File: src/rtl/tmds_serializer_sdr.sv
`default_nettype none
// ============================================================================
// tmds_serializer_sdr : 10:1 SDR TMDS lane serializer, LSB first; pixel_clk is
//                       sampled as a word strobe. Option macro: TMDS_SER_LOCK_EN
// Revision: 1.0
// ============================================================================
module tmds_serializer_sdr #(
   parameter int WORD_W   = 10,
   parameter int SYNC_LEN = 2
) (
   input  logic              serial_clk,
   input  logic              rst,
   input  logic              pixel_clk,
   input  logic [WORD_W-1:0] din,
   output logic              dout,
   output logic              dout_p,
   output logic              dout_n,
   output logic              locked
);

   localparam int               CNT_W    = (WORD_W > 2) ? $clog2(WORD_W) : 1;
   localparam logic [CNT_W-1:0] CNT_LAST = CNT_W'(WORD_W - 1);

   typedef enum logic [0:0] {
      ST_IDLE = 1'b0,
      ST_RUN  = 1'b1
   } state_t;

   logic [SYNC_LEN-1:0] sync_q;
   logic                hist_q;
   logic                rise;
   logic                load;
   state_t              state;
   logic [WORD_W-1:0]   shreg;
   logic [CNT_W-1:0]    cnt;

   always_ff @(posedge serial_clk) begin
      if (rst) begin
         sync_q <= '0;
         hist_q <= 1'b0;
      end else begin
         sync_q <= {sync_q[SYNC_LEN-2:0], pixel_clk};
         hist_q <= sync_q[SYNC_LEN-1];
      end
   end

   assign rise = sync_q[SYNC_LEN-1] & ~hist_q;

   // A rise landing on the flywheel point collapses into the same single load.
   assign load = rise | (cnt == CNT_LAST);

   always_ff @(posedge serial_clk) begin
      if (rst) begin
         state <= ST_IDLE;
         shreg <= '0;
         cnt   <= '0;
         dout  <= 1'b0;
      end else begin
         case (state)
            ST_IDLE: begin
               if (rise) begin
                  state <= ST_RUN;
                  dout  <= din[0];
                  shreg <= din >> 1;
                  cnt   <= '0;
               end
            end
            ST_RUN: begin
               if (load) begin
                  dout  <= din[0];
                  shreg <= din >> 1;
                  cnt   <= '0;
               end else begin
                  dout  <= shreg[0];
                  shreg <= shreg >> 1;
                  cnt   <= cnt + CNT_W'(1);
               end
            end
            default: state <= ST_IDLE;
         endcase
      end
   end

   assign dout_p = dout;
   assign dout_n = ~dout;

`ifdef TMDS_SER_LOCK_EN
   localparam int               GAP_W    = $clog2(WORD_W + 2);
   localparam logic [GAP_W-1:0] GAP_WORD = GAP_W'(WORD_W);
   localparam logic [GAP_W-1:0] GAP_MAX  = '1;

   // gap == 0 means no rise seen yet; it saturates so long gaps never alias WORD_W.
   logic [GAP_W-1:0] gap;
   logic             lock_q;

   always_ff @(posedge serial_clk) begin
      if (rst) begin
         gap    <= '0;
         lock_q <= 1'b0;
      end else if (rise) begin
         lock_q <= (gap == GAP_WORD);
         gap    <= GAP_W'(1);
      end else if ((gap != '0) && (gap != GAP_MAX)) begin
         gap <= gap + GAP_W'(1);
      end
   end

   assign locked = lock_q;
`else
   assign locked = ~rst;
`endif

endmodule
`default_nettype wire

File: config.mk
export PLATFORM = asap7
export DESIGN_NAME = tmds_serializer_sdr
export DESIGN_NICKNAME = d
export VERILOG_FILES = /design/src/rtl/tmds_serializer_sdr.sv
export SDC_FILE = /design/constraint.sdc
export NUM_CORES = 1
export LEC_CHECK = 0
export ABC_CLOCK_PERIOD_IN_PS = 190
export BUFFER_PORTS_ARGS = -buffer_cell BUFx2_ASAP7_75t_R
export CORE_ASPECT_RATIO = 1.5
export CORE_MARGIN = 1
export CORE_UTILIZATION = 45
export CORNER = TC
export DETAILED_ROUTE_END_ITERATION = 12
export PLACE_DENSITY = 0.79
export SLEW_MARGIN = 20
export SYNTH_ARGS = -nofsm -noshare
export SYNTH_HDL_FRONTEND = slang
export SYNTH_SLANG_ARGS = --single-unit
File: constraint.sdc
# times in ps, capacitances in fF
create_clock -name serial_clk -period 190 [get_ports serial_clk]
set_input_delay 38 -clock serial_clk [delete_from_list [all_inputs] [get_ports serial_clk]]
set_output_delay 38 -clock serial_clk [all_outputs]
set_load 1 [all_outputs]
==> results.json, run 1 <==
{
  "die_h_um": 8.52,
  "cts_made_buffers": 3,
  "clock_tree.root_cell": "BUFx2",
  "die_x_um": 6.35,
  "worst_pin_slew_ps": 46.4,
  "fmax_mhz": 4690,
  "critPathKind": "flip-flop to flip-flop",
  "yosysTopAreaCellShare_pct": 41.1,
  "cts.sinks": 18,
  "max_stage_delay_ps": 64,
  "cts_tree": "done",
  "setup_viol": 13,
  "power.internal_mw": 0.166,
  "swShare_pct": 25.6,
  "grt_use_m2_pct": 10.6,
  "dr_total_vias": 1016,
  "slowest_stage": "DFFHQNx1",
  "crit_chain": "INVx2 -> OR4x1 -> BUFx6f -> AND5x1 -> AO221x2",
  "clk_pin_slew_ps": 33,
  "grtUsageTotal_pct": 5.97,
  "grt_pass1_vias": 1009,
  "cp-start-kind": "flip-flop",
  "violations": "negative setup slack",
  "postSynthAreaPerCell_um2": 0.133,
  "setup_tns_ps": -225,
  "drc": 0,
  "firstDrtPassIters": 3,
  "critPathTopFamily": "simple AND/OR/NAND/NOR gates",
  "rsz0062_at_grt": "yes",
  "crit_arrival_ps": 257,
  "netlist_area_um2": 12.8,
  "ys_seq_elements": 18,
  "crit_required_ps": 234,
  "routedWlPerCell_um": 1.42,
  "slew_headroom_pct": 85.5,
  "yosysUniqueCellTypes": 22,
  "setup_ws_ps": -23.2,
  "synth_common_cells": "DFFHQNx1 (18), INVx1 (16), AND3x1 (12)",
  "combPwrFrac_pct": 18.2,
  "drive_above_1_share_pct": 49.6,
  "yosysWarnings": 1,
  "grtUsagem4_pct": 1.82,
  "viasPerCell": 5.81,
  "synthesis.nets": 109,
  "portBuffers": 16,
  "netlist_instances": 96,
  "dpl.hpwl_um": 189,
  "yosysMostFrequentCell": "DFFHQNx1",
  "netlist.top_cell.by_area": "DFFHQNx1",
  "yosysSeqAreaShare_pct": 41.1,
  "min_period_over_period_pct": 112,
  "grt_overflow": 0,
  "hold_path.class": "primary input to flip-flop",
  "switchingPower_mw": 0.0574,
  "worstPathMaxFanout": 12,
  "cts_max_level": 1,
  "rows": 23,
  "drtIter0Drc": 31,
  "place_congestion": 0.508,
  "use_m3_pct": 13.7,
  "dp_cells": 168,
  "synth_area_leaders": "DFFHQNx1 (41%), AO221x2 (11%), AND5x1 (9.1%)",
  "synthFlopType": "DFFHQNx1",
  "cts_buffer_depth": 2,
  "antennaDiodeCount": 0,
  "clk_latency_ps": 46,
  "clkPwrFrac_pct": 27.5,
  "synth_async_sr_flop_share_pct": 0,
  "ant_nets": 0,
  "die_area_um2": 54.1,
  "run_status": "finished with violations",
  "ir_drop_uv": 6740,
  "fin_nets": 143,
  "final_cell_count_no_fill": 175,
  "cts_hold_repair.buffers": 0,
  "sequentialPowerShare_pct": 54.3,
  "start_util_pct": 47.6,
  "area_growth_pct": 36.1,
  "grt_pass1_wl_um": 411,
  "core-area_um2": 26.8,
  "hold_viol": 0,
  "power.density_nw_per_um2": 12900,
  "path_buf_inv": 2,
  "p_leak_nw": 16.2,
  "slew_violations": 0,
  "boundaryPins": 17,
  "grt_max_degree": 16,
  "fin_crit_ps": 213,
  "cp-end-kind": "flip-flop",
  "r2r_slack_ps": -23,
  "max-cap-violations": 0,
  "wl_um": 249,
  "grt.busiest_layer": "M3",
  "skew_ps": 4.00
}
area by class of cell:
cell class	count	area (um2)
Multi-Input combinational cell	56	6.68
Fill cell	140	9.45
Timing Repair Buffer	34	2.97
Clock buffer	4	0.335
Tap cell	46	1.34
Sequential cell	18	5.26
Inverter	17	0.787
through the flow:
| stage | power (mW) | instance area, um2 | worst slack (ps) | hold WS (ps) | util, % |
|---|---|---|---|---|---|
| 2_1_floorplan | 0.151 | 12.9 | -22.8 | 32.7 | - |
| 3_5_place_dp | 0.163 | 16.4 | -20.5 | 50.1 | 61.0 |
| 6_report | 0.224 | 17.4 | -23.2 | 6.64 | 64.8 |
| 3_3_place_gp | 0.163 | 16.4 | -15.2 | 50.1 | 61.0 |
| 5_1_grt | 0.230 | 17.4 | -24.7 | 3.66 | 64.8 |
| 4_1_cts | 0.223 | 17.1 | -20.6 | 6.56 | 63.9 |
path summary, 6_finish.rpt:
check / startpoint / endpoint / cells past startpoint
max reg2reg: cnt[1] / shreg[2] / 5
min reg2reg: sync_q[0] / sync_q[1] / 1
max: cnt[1] / shreg[2] / 5
min: pixel_clk / sync_q[0] / 2
sequential cells by signal, indices dropped and copies added, names as in the netlist:
| name | flops |
|---|---|
| sync_q | 2 |
| dout | 1 |
| hist_q | 1 |
| cnt | 4 |
| shreg | 9 |
| state | 1 |
logic make-up after synthesis:
| family | share of synthesized area [%] |
|---|---|
| AND/OR/NAND/NOR | 28.3 |
| buffers and inverters | 10.6 |
| AO/OA/AOI/OAI | 18.7 |
| flip-flops | 41.1 |
| XOR/XNOR | 1.26 |
routing by layer:
| layer | vias to the layer above | wire [um] |
|---|---|---|
| M2 | 542 | 87 |
| M5 | 0 | 9 |
| M1 | 418 | - |
| M7 | - | 0 |
| M6 | 0 | 0 |
| M4 | 11 | 14 |
| M3 | 45 | 138 |
power by group through the flow:
stage               Clock (mW)  Sequential (mW)  Combinational [mW]
global placement             0            0.126              0.0365
floorplan                    0            0.127              0.0238
finish                  0.0615            0.121              0.0408
detailed placement           0            0.126              0.0372
CTS                     0.0617            0.121              0.0397
global route            0.0656            0.122              0.0425
placed cells by master (no fill, tap or decap), types with 3 or more instances in the layout:
| master | instances |
|---|---|
| NOR2x1 | 3 |
| AND5x1 | 10 |
| INVx1 | 14 |
| INVx2 | 3 |
| AND3x1 | 12 |
| AO221x2 | 9 |
| AND2x2 | 3 |
| BUFx3 | 14 |
| DFFHQNx1 | 17 |
| BUFx6f | 4 |
| BUFx2 | 19 |
what timing repair did:
| action | 4_1_cts | 5_1_grt |
|---|---|---|
| pin swaps | 1 | 3 |
| setup buffers | 1 | 0 |
| gates resized for setup | 3 | 4 |
| gates cloned | 1 | 1 |
| endpoints found under the setup margin | 13 | 13 |
No activity file was read; power rests on OpenSTA's default activity.
==> run 2, diff against run 1 <==
==> constraint.sdc (replaced) <==
# times in ps, capacitances in fF
create_clock -name serial_clk -period 190 [get_ports serial_clk]
set_input_delay 28.5 -clock serial_clk [delete_from_list [all_inputs] [get_ports serial_clk]]
set_output_delay 28.5 -clock serial_clk [all_outputs]
set_load 1 [all_outputs]
==> run 2 against run 1 <==
  * The run still ends with negative setup slack unresolved
  * Sequential share of layout area decreased by 0.13 points
  * Power rose by 0.27%
  * Final area grew 0.42%
  * Global-route usage grew 0.054 points
  * Die area stayed put
  * Register-to-register slack is essentially flat
  * Utilization grew 0.27 points
  * Worst setup slack gained 0.45 ps
  * Cell count grew 0.57%
  * Clock power hardly changed
  * Combinational power rose by 1%
  * Sequential cell count unchanged
  * Highest routed layer unchanged
==> results.json, run 2 (same netlist as run 1, synthesis figures left out) <==
{
  "die_x_um": 6.35,
  "grt_pass1_wl_um": 414,
  "dpl_worst_slack_ps": -20.5,
  "cts_tree": "done",
  "cp-start-kind": "flip-flop",
  "routedWlPerCell_um": 1.43,
  "grtUsageTotal_pct": 6.02,
  "min_period_over_period_pct": 112,
  "clock_tree.root_cell": "BUFx2",
  "rsz0062_at_grt": "yes",
  "antennaDiodeCount": 0,
  "run_status": "finished with violations",
  "ir_drop_uv": 6760,
  "dpl.hpwl_um": 189,
  "dr_total_vias": 1032,
  "grt_max_degree": 16,
  "drc": 0,
  "hold_path.class": "primary input to flip-flop",
  "violations": "negative setup slack",
  "largest_reg_flops": 9,
  "place_congestion": 0.508,
  "die_area_um2": 54.1,
  "holdWs_ps": 4.06,
  "combPwrFrac_pct": 18.4,
  "grt_overflow": 0,
  "reg.largest.list": "shreg (9), cnt (4), sync_q (2)",
  "clk_pin_slew_ps": 33,
  "viasPerCell": 5.86,
  "use_m3_pct": 13.9,
  "clkPwrFrac_pct": 27.5,
  "switchingPower_mw": 0.0577,
  "cp-end-kind": "flip-flop",
  "dp_cells": 168,
  "setup_ws_ps": -22.8,
  "critPathKind": "flip-flop to flip-flop",
  "final_cell_count_no_fill": 176,
  "layout_common_cells": "BUFx2 (20), DFFHQNx1 (17), INVx1 (14), BUFx3 (14), AND3x1 (12)",
  "max-cap-violations": 0,
  "drive_above_1_share_pct": 50.0,
  "grt_use_m2_pct": 10.6,
  "firstDrtPassIters": 3,
  "ant_nets": 0,
  "wl_um": 252,
  "area_growth_pct": 36.6,
  "clk_latency_ps": 46,
  "fin_crit_ps": 213,
  "fmax_mhz": 4700,
  "regMostFlops": "shreg",
  "p_leak_nw": 16.2,
  "p_total_mw": 0.224,
  "start_util_pct": 47.6,
  "skew_ps": 3.91,
  "cts.sinks": 18,
  "multi_input_area_um2": 6.68,
  "grtUsagem4_pct": 1.82,
  "sequentialPowerShare_pct": 54.1,
  "cts_max_level": 1,
  "swShare_pct": 25.7,
  "crit_required_ps": 234,
  "boundaryPins": 17,
  "power.density_nw_per_um2": 12800,
  "cts_made_buffers": 3,
  "worstPathMaxFanout": 12,
  "power.internal_mw": 0.167,
  "seqCellArea_um2": 5.26,
  "setup_tns_ps": -222,
  "fillCellCount": 138,
  "crit_arrival_ps": 257,
  "rows": 23,
  "hold_viol": 0,
  "worst_pin_slew_ps": 46.4,
  "setup_viol": 13,
  "die_h_um": 8.52,
  "drtIter0Drc": 48,
  "fin_nets": 144,
  "slew_violations": 0,
  "grt.busiest_layer": "M3",
  "portBuffers": 16,
  "mostFrequentLayoutCell": "BUFx2",
  "slew_headroom_pct": 85.5,
  "core-area_um2": 26.8,
  "grt_pass1_vias": 1014,
  "cts_buffer_depth": 2
}
## run 2: cell count changes in the layout (fill, tap and decap cells not counted), sizes merged
cell	before	now
BUF	38	39
## run 2: metrics by stage
step	instance area, um2	utilization (%)
2_1_floorplan	12.9	-
3_3_place_gp	16.4	61.0
3_5_place_dp	16.4	61.0
4_1_cts	17.2	64.2
5_1_grt	17.5	65.1
6_report	17.5	65.1
## run 2: cell type report
type / count / area share [%]
flip-flops and latches: 18 / 30.2
clock buffers: 4 / 1.92
inverters: 17 / 4.51
multi-input cells: 56 / 38.3
well taps: 46 / 7.69
repair buffers: 35 / 17.5
## run 2: layer usage
| metal | part of all wire [%] | vias to the layer above | wire length, um |
|---|---|---|---|
| M5 | 4.0 | 0 | 10 |
| M2 | 35 | 555 | 88 |
| M3 | 55 | 46 | 139 |
| M6 | 0 | 0 | 0 |
| M7 | 0 | - | 0 |
| M4 | 5.2 | 11 | 13 |
| M1 | - | 420 | - |
## run 2: repair_timing
item,in CTS,in global routing
endpoints found under the setup margin,13,13
pin swaps,1,3
hold endpoints to repair,1,0
cloned,1,1
hold buffers,1,0
setup buffers,1,0
gates resized for setup,3,4
## run 2: final timing paths
kind / end / cells after the start / start / slack, ps
setup / recovery: shreg[2] / 5 / cnt[1] / -23
hold / removal: shreg[8] / 3 / rst / 4
hold reg to reg: sync_q[1] / 1 / sync_q[0] / 49
setup reg to reg: shreg[2] / 5 / cnt[1] / -23
## run 2: power groups by stage
stage | clock [mW] | combinational, mW | sequential, mW
after floorplan | 0 | 0.0238 | 0.127
after global placement | 0 | 0.0365 | 0.126
after detailed placement | 0 | 0.0372 | 0.126
after CTS | 0.0617 | 0.0400 | 0.121
after global routing | 0.0656 | 0.0429 | 0.122
final | 0.0616 | 0.0412 | 0.121
## run 2: critical path, cell delays in order, from the launching register on
cell      delay [ps]
DFFHQNx1          64
INVx2             13
OR4x1             42
BUFx6f            26
AND5x1            29
AO221x2           35
==> run 3, diff against run 2 <==
- ABC_AREA: unset -> 1
==> run 3 against run 2 <==
  * The flow still finishes with violations (negative setup slack)
  * Cell count increased by 13%
  * Clock-buffer cell count decreased by 1
  * Register-to-register slack improved by 17 ps
  * Sequential cell count unchanged
  * Clock skew decreased by 0.11 ps
  * Critical path type unchanged
==> results.json, run 3 <==
{
  "run_status": "finished with violations",
  "violations": "negative setup slack",
  "portBuffers": 16,
  "crit_chain": "INVx4 -> NAND2x2 -> BUFx3 -> OAI21x1 -> BUFx6f -> OAI21x1 -> OAI21x1",
  "synth_async_sr_flop_share_pct": 0,
  "routedWlPerCell_um": 1.22,
  "slew_violations": 0,
  "setup_viol": 8,
  "die_area_um2": 57.8,
  "cts_tree": "done",
  "grt_pass1_wl_um": 405,
  "layout_common_cells": "BUFx2 (24), OAI21x1 (22), DFFHQNx1 (18), BUFx3 (17), INVx1 (15)",
  "skew_ps": 3.80,
  "setup_ws_ps": -5.82,
  "yosysWarnings": 1,
  "drtIter0Drc": 2,
  "power.internal_mw": 0.160,
  "antennaDiodeCount": 0,
  "postSynthAreaPerCell_um2": 0.125,
  "synthFlopType": "DFFHQNx1",
  "clock_tree.root_cell": "BUFx2",
  "dr_total_vias": 1027,
  "crit_start": "cnt[0]",
  "clkPwrFrac_pct": 22.1,
  "dpl_cell_area_um2": 17.6,
  "cts_max_level": 1,
  "postLayoutCellArea_um2": 18.7,
  "mostFrequentLayoutCell": "BUFx2",
  "dpl_worst_slack_ps": -2.24,
  "sequentialPowerShare_pct": 55.2,
  "fin_nets": 166,
  "cts_made_buffers": 3,
  "drc": 0,
  "max-cap-violations": 0,
  "worst_path_most_repeated_cell": "OAI21x1",
  "slowest_stage": "DFFHQNx1",
  "multi_input_area_um2": 7.28,
  "rows": 24,
  "power.density_nw_per_um2": 12000,
  "max_stage_delay_ps": 68,
  "synth_common_cells": "OAI21x1 (22), DFFHQNx1 (18), INVx1 (15), NOR2x1 (15), AOI21x1 (10)",
  "dp_cells": 188,
  "ir_drop_uv": 2940,
  "critPathKind": "flip-flop to flip-flop",
  "viasPerCell": 5.16,
  "reg.largest.list": "shreg (9), cnt (4), sync_q (2)",
  "yosysUniqueCellTypes": 17,
  "place_congestion": 0.521,
  "largest_reg_flops": 9,
  "combPwrFrac_pct": 22.7,
  "grtUsageTotal_pct": 5.49,
  "fmax_mhz": 5110,
  "netlist_instances": 112,
  "netlist.top_cell.by_area": "DFFHQNx1",
  "min_period_over_period_pct": 103,
  "cts.sinks": 18,
  "drive_above_1_share_pct": 37.7,
  "p_leak_nw": 17.5,
  "slew_headroom_pct": 86.9,
  "fin_crit_ps": 196,
  "die_x_um": 6.55,
  "crit_required_ps": 222,
  "timing.rr.end": "shreg[4]",
  "yosysSeqAreaShare_pct": 37.5,
  "r2r_slack_ps": -6,
  "yosysMostFrequentCell": "OAI21x1",
  "clk_pin_slew_ps": 30,
  "ff2ff_path_depth": 7,
  "crit_arrival_ps": 227,
  "swShare_pct": 28.7,
  "fillCellCount": 158,
  "grt_overflow": 0,
  "grt_max_degree": 12,
  "start_util_pct": 48.1,
  "worst_pin_slew_ps": 42.1,
  "die_h_um": 8.83,
  "clk_latency_ps": 45,
  "worstPathMaxFanout": 10,
  "yosysTopAreaCellShare_pct": 37.5,
  "r2r_start": "cnt[0]",
  "cp-start-kind": "flip-flop",
  "cts_buffer_depth": 2,
  "rsz0062_at_grt": "yes",
  "hold_viol": 0,
  "grt_pass1_vias": 1044,
  "synthesis.nets": 125,
  "area_growth_pct": 33.5,
  "setup_tns_ps": -33.4,
  "cp-end-kind": "flip-flop",
  "firstDrtPassIters": 2,
  "dpl.hpwl_um": 189,
  "ys_seq_elements": 18,
  "switchingPower_mw": 0.0642,
  "netlist_area_um2": 14.0,
  "regMostFlops": "shreg",
  "core-area_um2": 29.0,
  "p_total_mw": 0.224,
  "boundaryPins": 17,
  "wl_um": 242,
  "seqCellArea_um2": 5.25,
  "synth_area_leaders": "DFFHQNx1 (38%), OAI21x1 (18%), NOR2x1 (9.4%)",
  "setup.worst_path.end": "shreg[4]",
  "ant_nets": 0,
  "final_cell_count_no_fill": 199,
  "hold_path.class": "primary input to flip-flop"
}
run 3: changes by cell type in the layout (fill, tap and decap cells not counted), sizes merged, moves of 5 or more:
cell / delta
OAI21: +21
AND3: -12
NOR2: +12
AND5: -10
AO221: -9
AOI21: +8
OR3: +7
BUF: +6
NAND2: +5
run 3: power by group through the flow:
stage	clock network (mW)	logic (mW)	registers, mW
finish	0.0494	0.0508	0.124
floorplan	0	0.0337	0.129
detailed placement	0	0.0464	0.129
CTS	0.0501	0.0475	0.124
global placement	0	0.0458	0.128
global route	0.0519	0.0534	0.124
run 3: area by class of cell:
| type | count | area share, % |
|---|---|---|
| multi-input combinational | 69 | 39.0 |
| timing repair buffer | 42 | 19.3 |
| clock buffer | 3 | 1.17 |
| tap | 48 | 7.50 |
| inverter | 19 | 4.92 |
| sequential | 18 | 28.1 |
run 3: metrics by stage:
| step | hold WS (ps) | utilization, % |
|---|---|---|
| after global placement | 49.1 | 60.5 |
| after detailed placement | 49.5 | 60.5 |
| final | 2.29 | 64.3 |
| after global routing | 1.84 | 64.3 |
| after CTS | 1.11 | 62.0 |
| after floorplan | 35.5 | - |
run 3: metal layers:
layer  track usage [%]  vias to the layer above  wire length, um
M1                   -                      433                -
M2                9.98                      523               75
M3                12.0                       58              137
M4                1.62                       13               18
M5                2.79                        0               10
M6                   0                        0                0
M7                   0                        -                0
run 3: how the worst min path moves through the flow:
stage	from	endpoint	cells past startpoint
after CTS	din[8]	shreg[7]	3
final	din[4]	shreg[3]	3
after floorplan	pixel_clk	sync_q[0]	1
after global placement	sync_q[0]	sync_q[1]	1
after global routing	din[4]	shreg[3]	3
after detailed placement	sync_q[0]	sync_q[1]	1
run 3: cells by family (layout without fill, tap and decap cells):
logic type / count (synthesis) / count (layout) / synth area share, %
flops: 18 / 18 / 37.5
compound gates: 35 / 35 / 28.7
buf+inv: 25 / 64 / 12.1
simple gates: 34 / 34 / 21.7
run 3: repair_timing:
item                                    CTS  global route
gates resized for setup                   1             3
endpoints found under the hold margin     1             4
hold buffers                              1             4
endpoints found under the setup margin    8            12
setup buffers                             1             2
pin swaps                                 0            11
gates cloned                              0             0
run 3: worst max-delay path: cells and delay by family (launching register included):
| family | cells | cell delay, ps |
|---|---|---|
| simple gates | 1 | 11 |
| compound gates | 3 | 42 |
| buf+inv | 3 | 59 |
| flops | 1 | 68 |
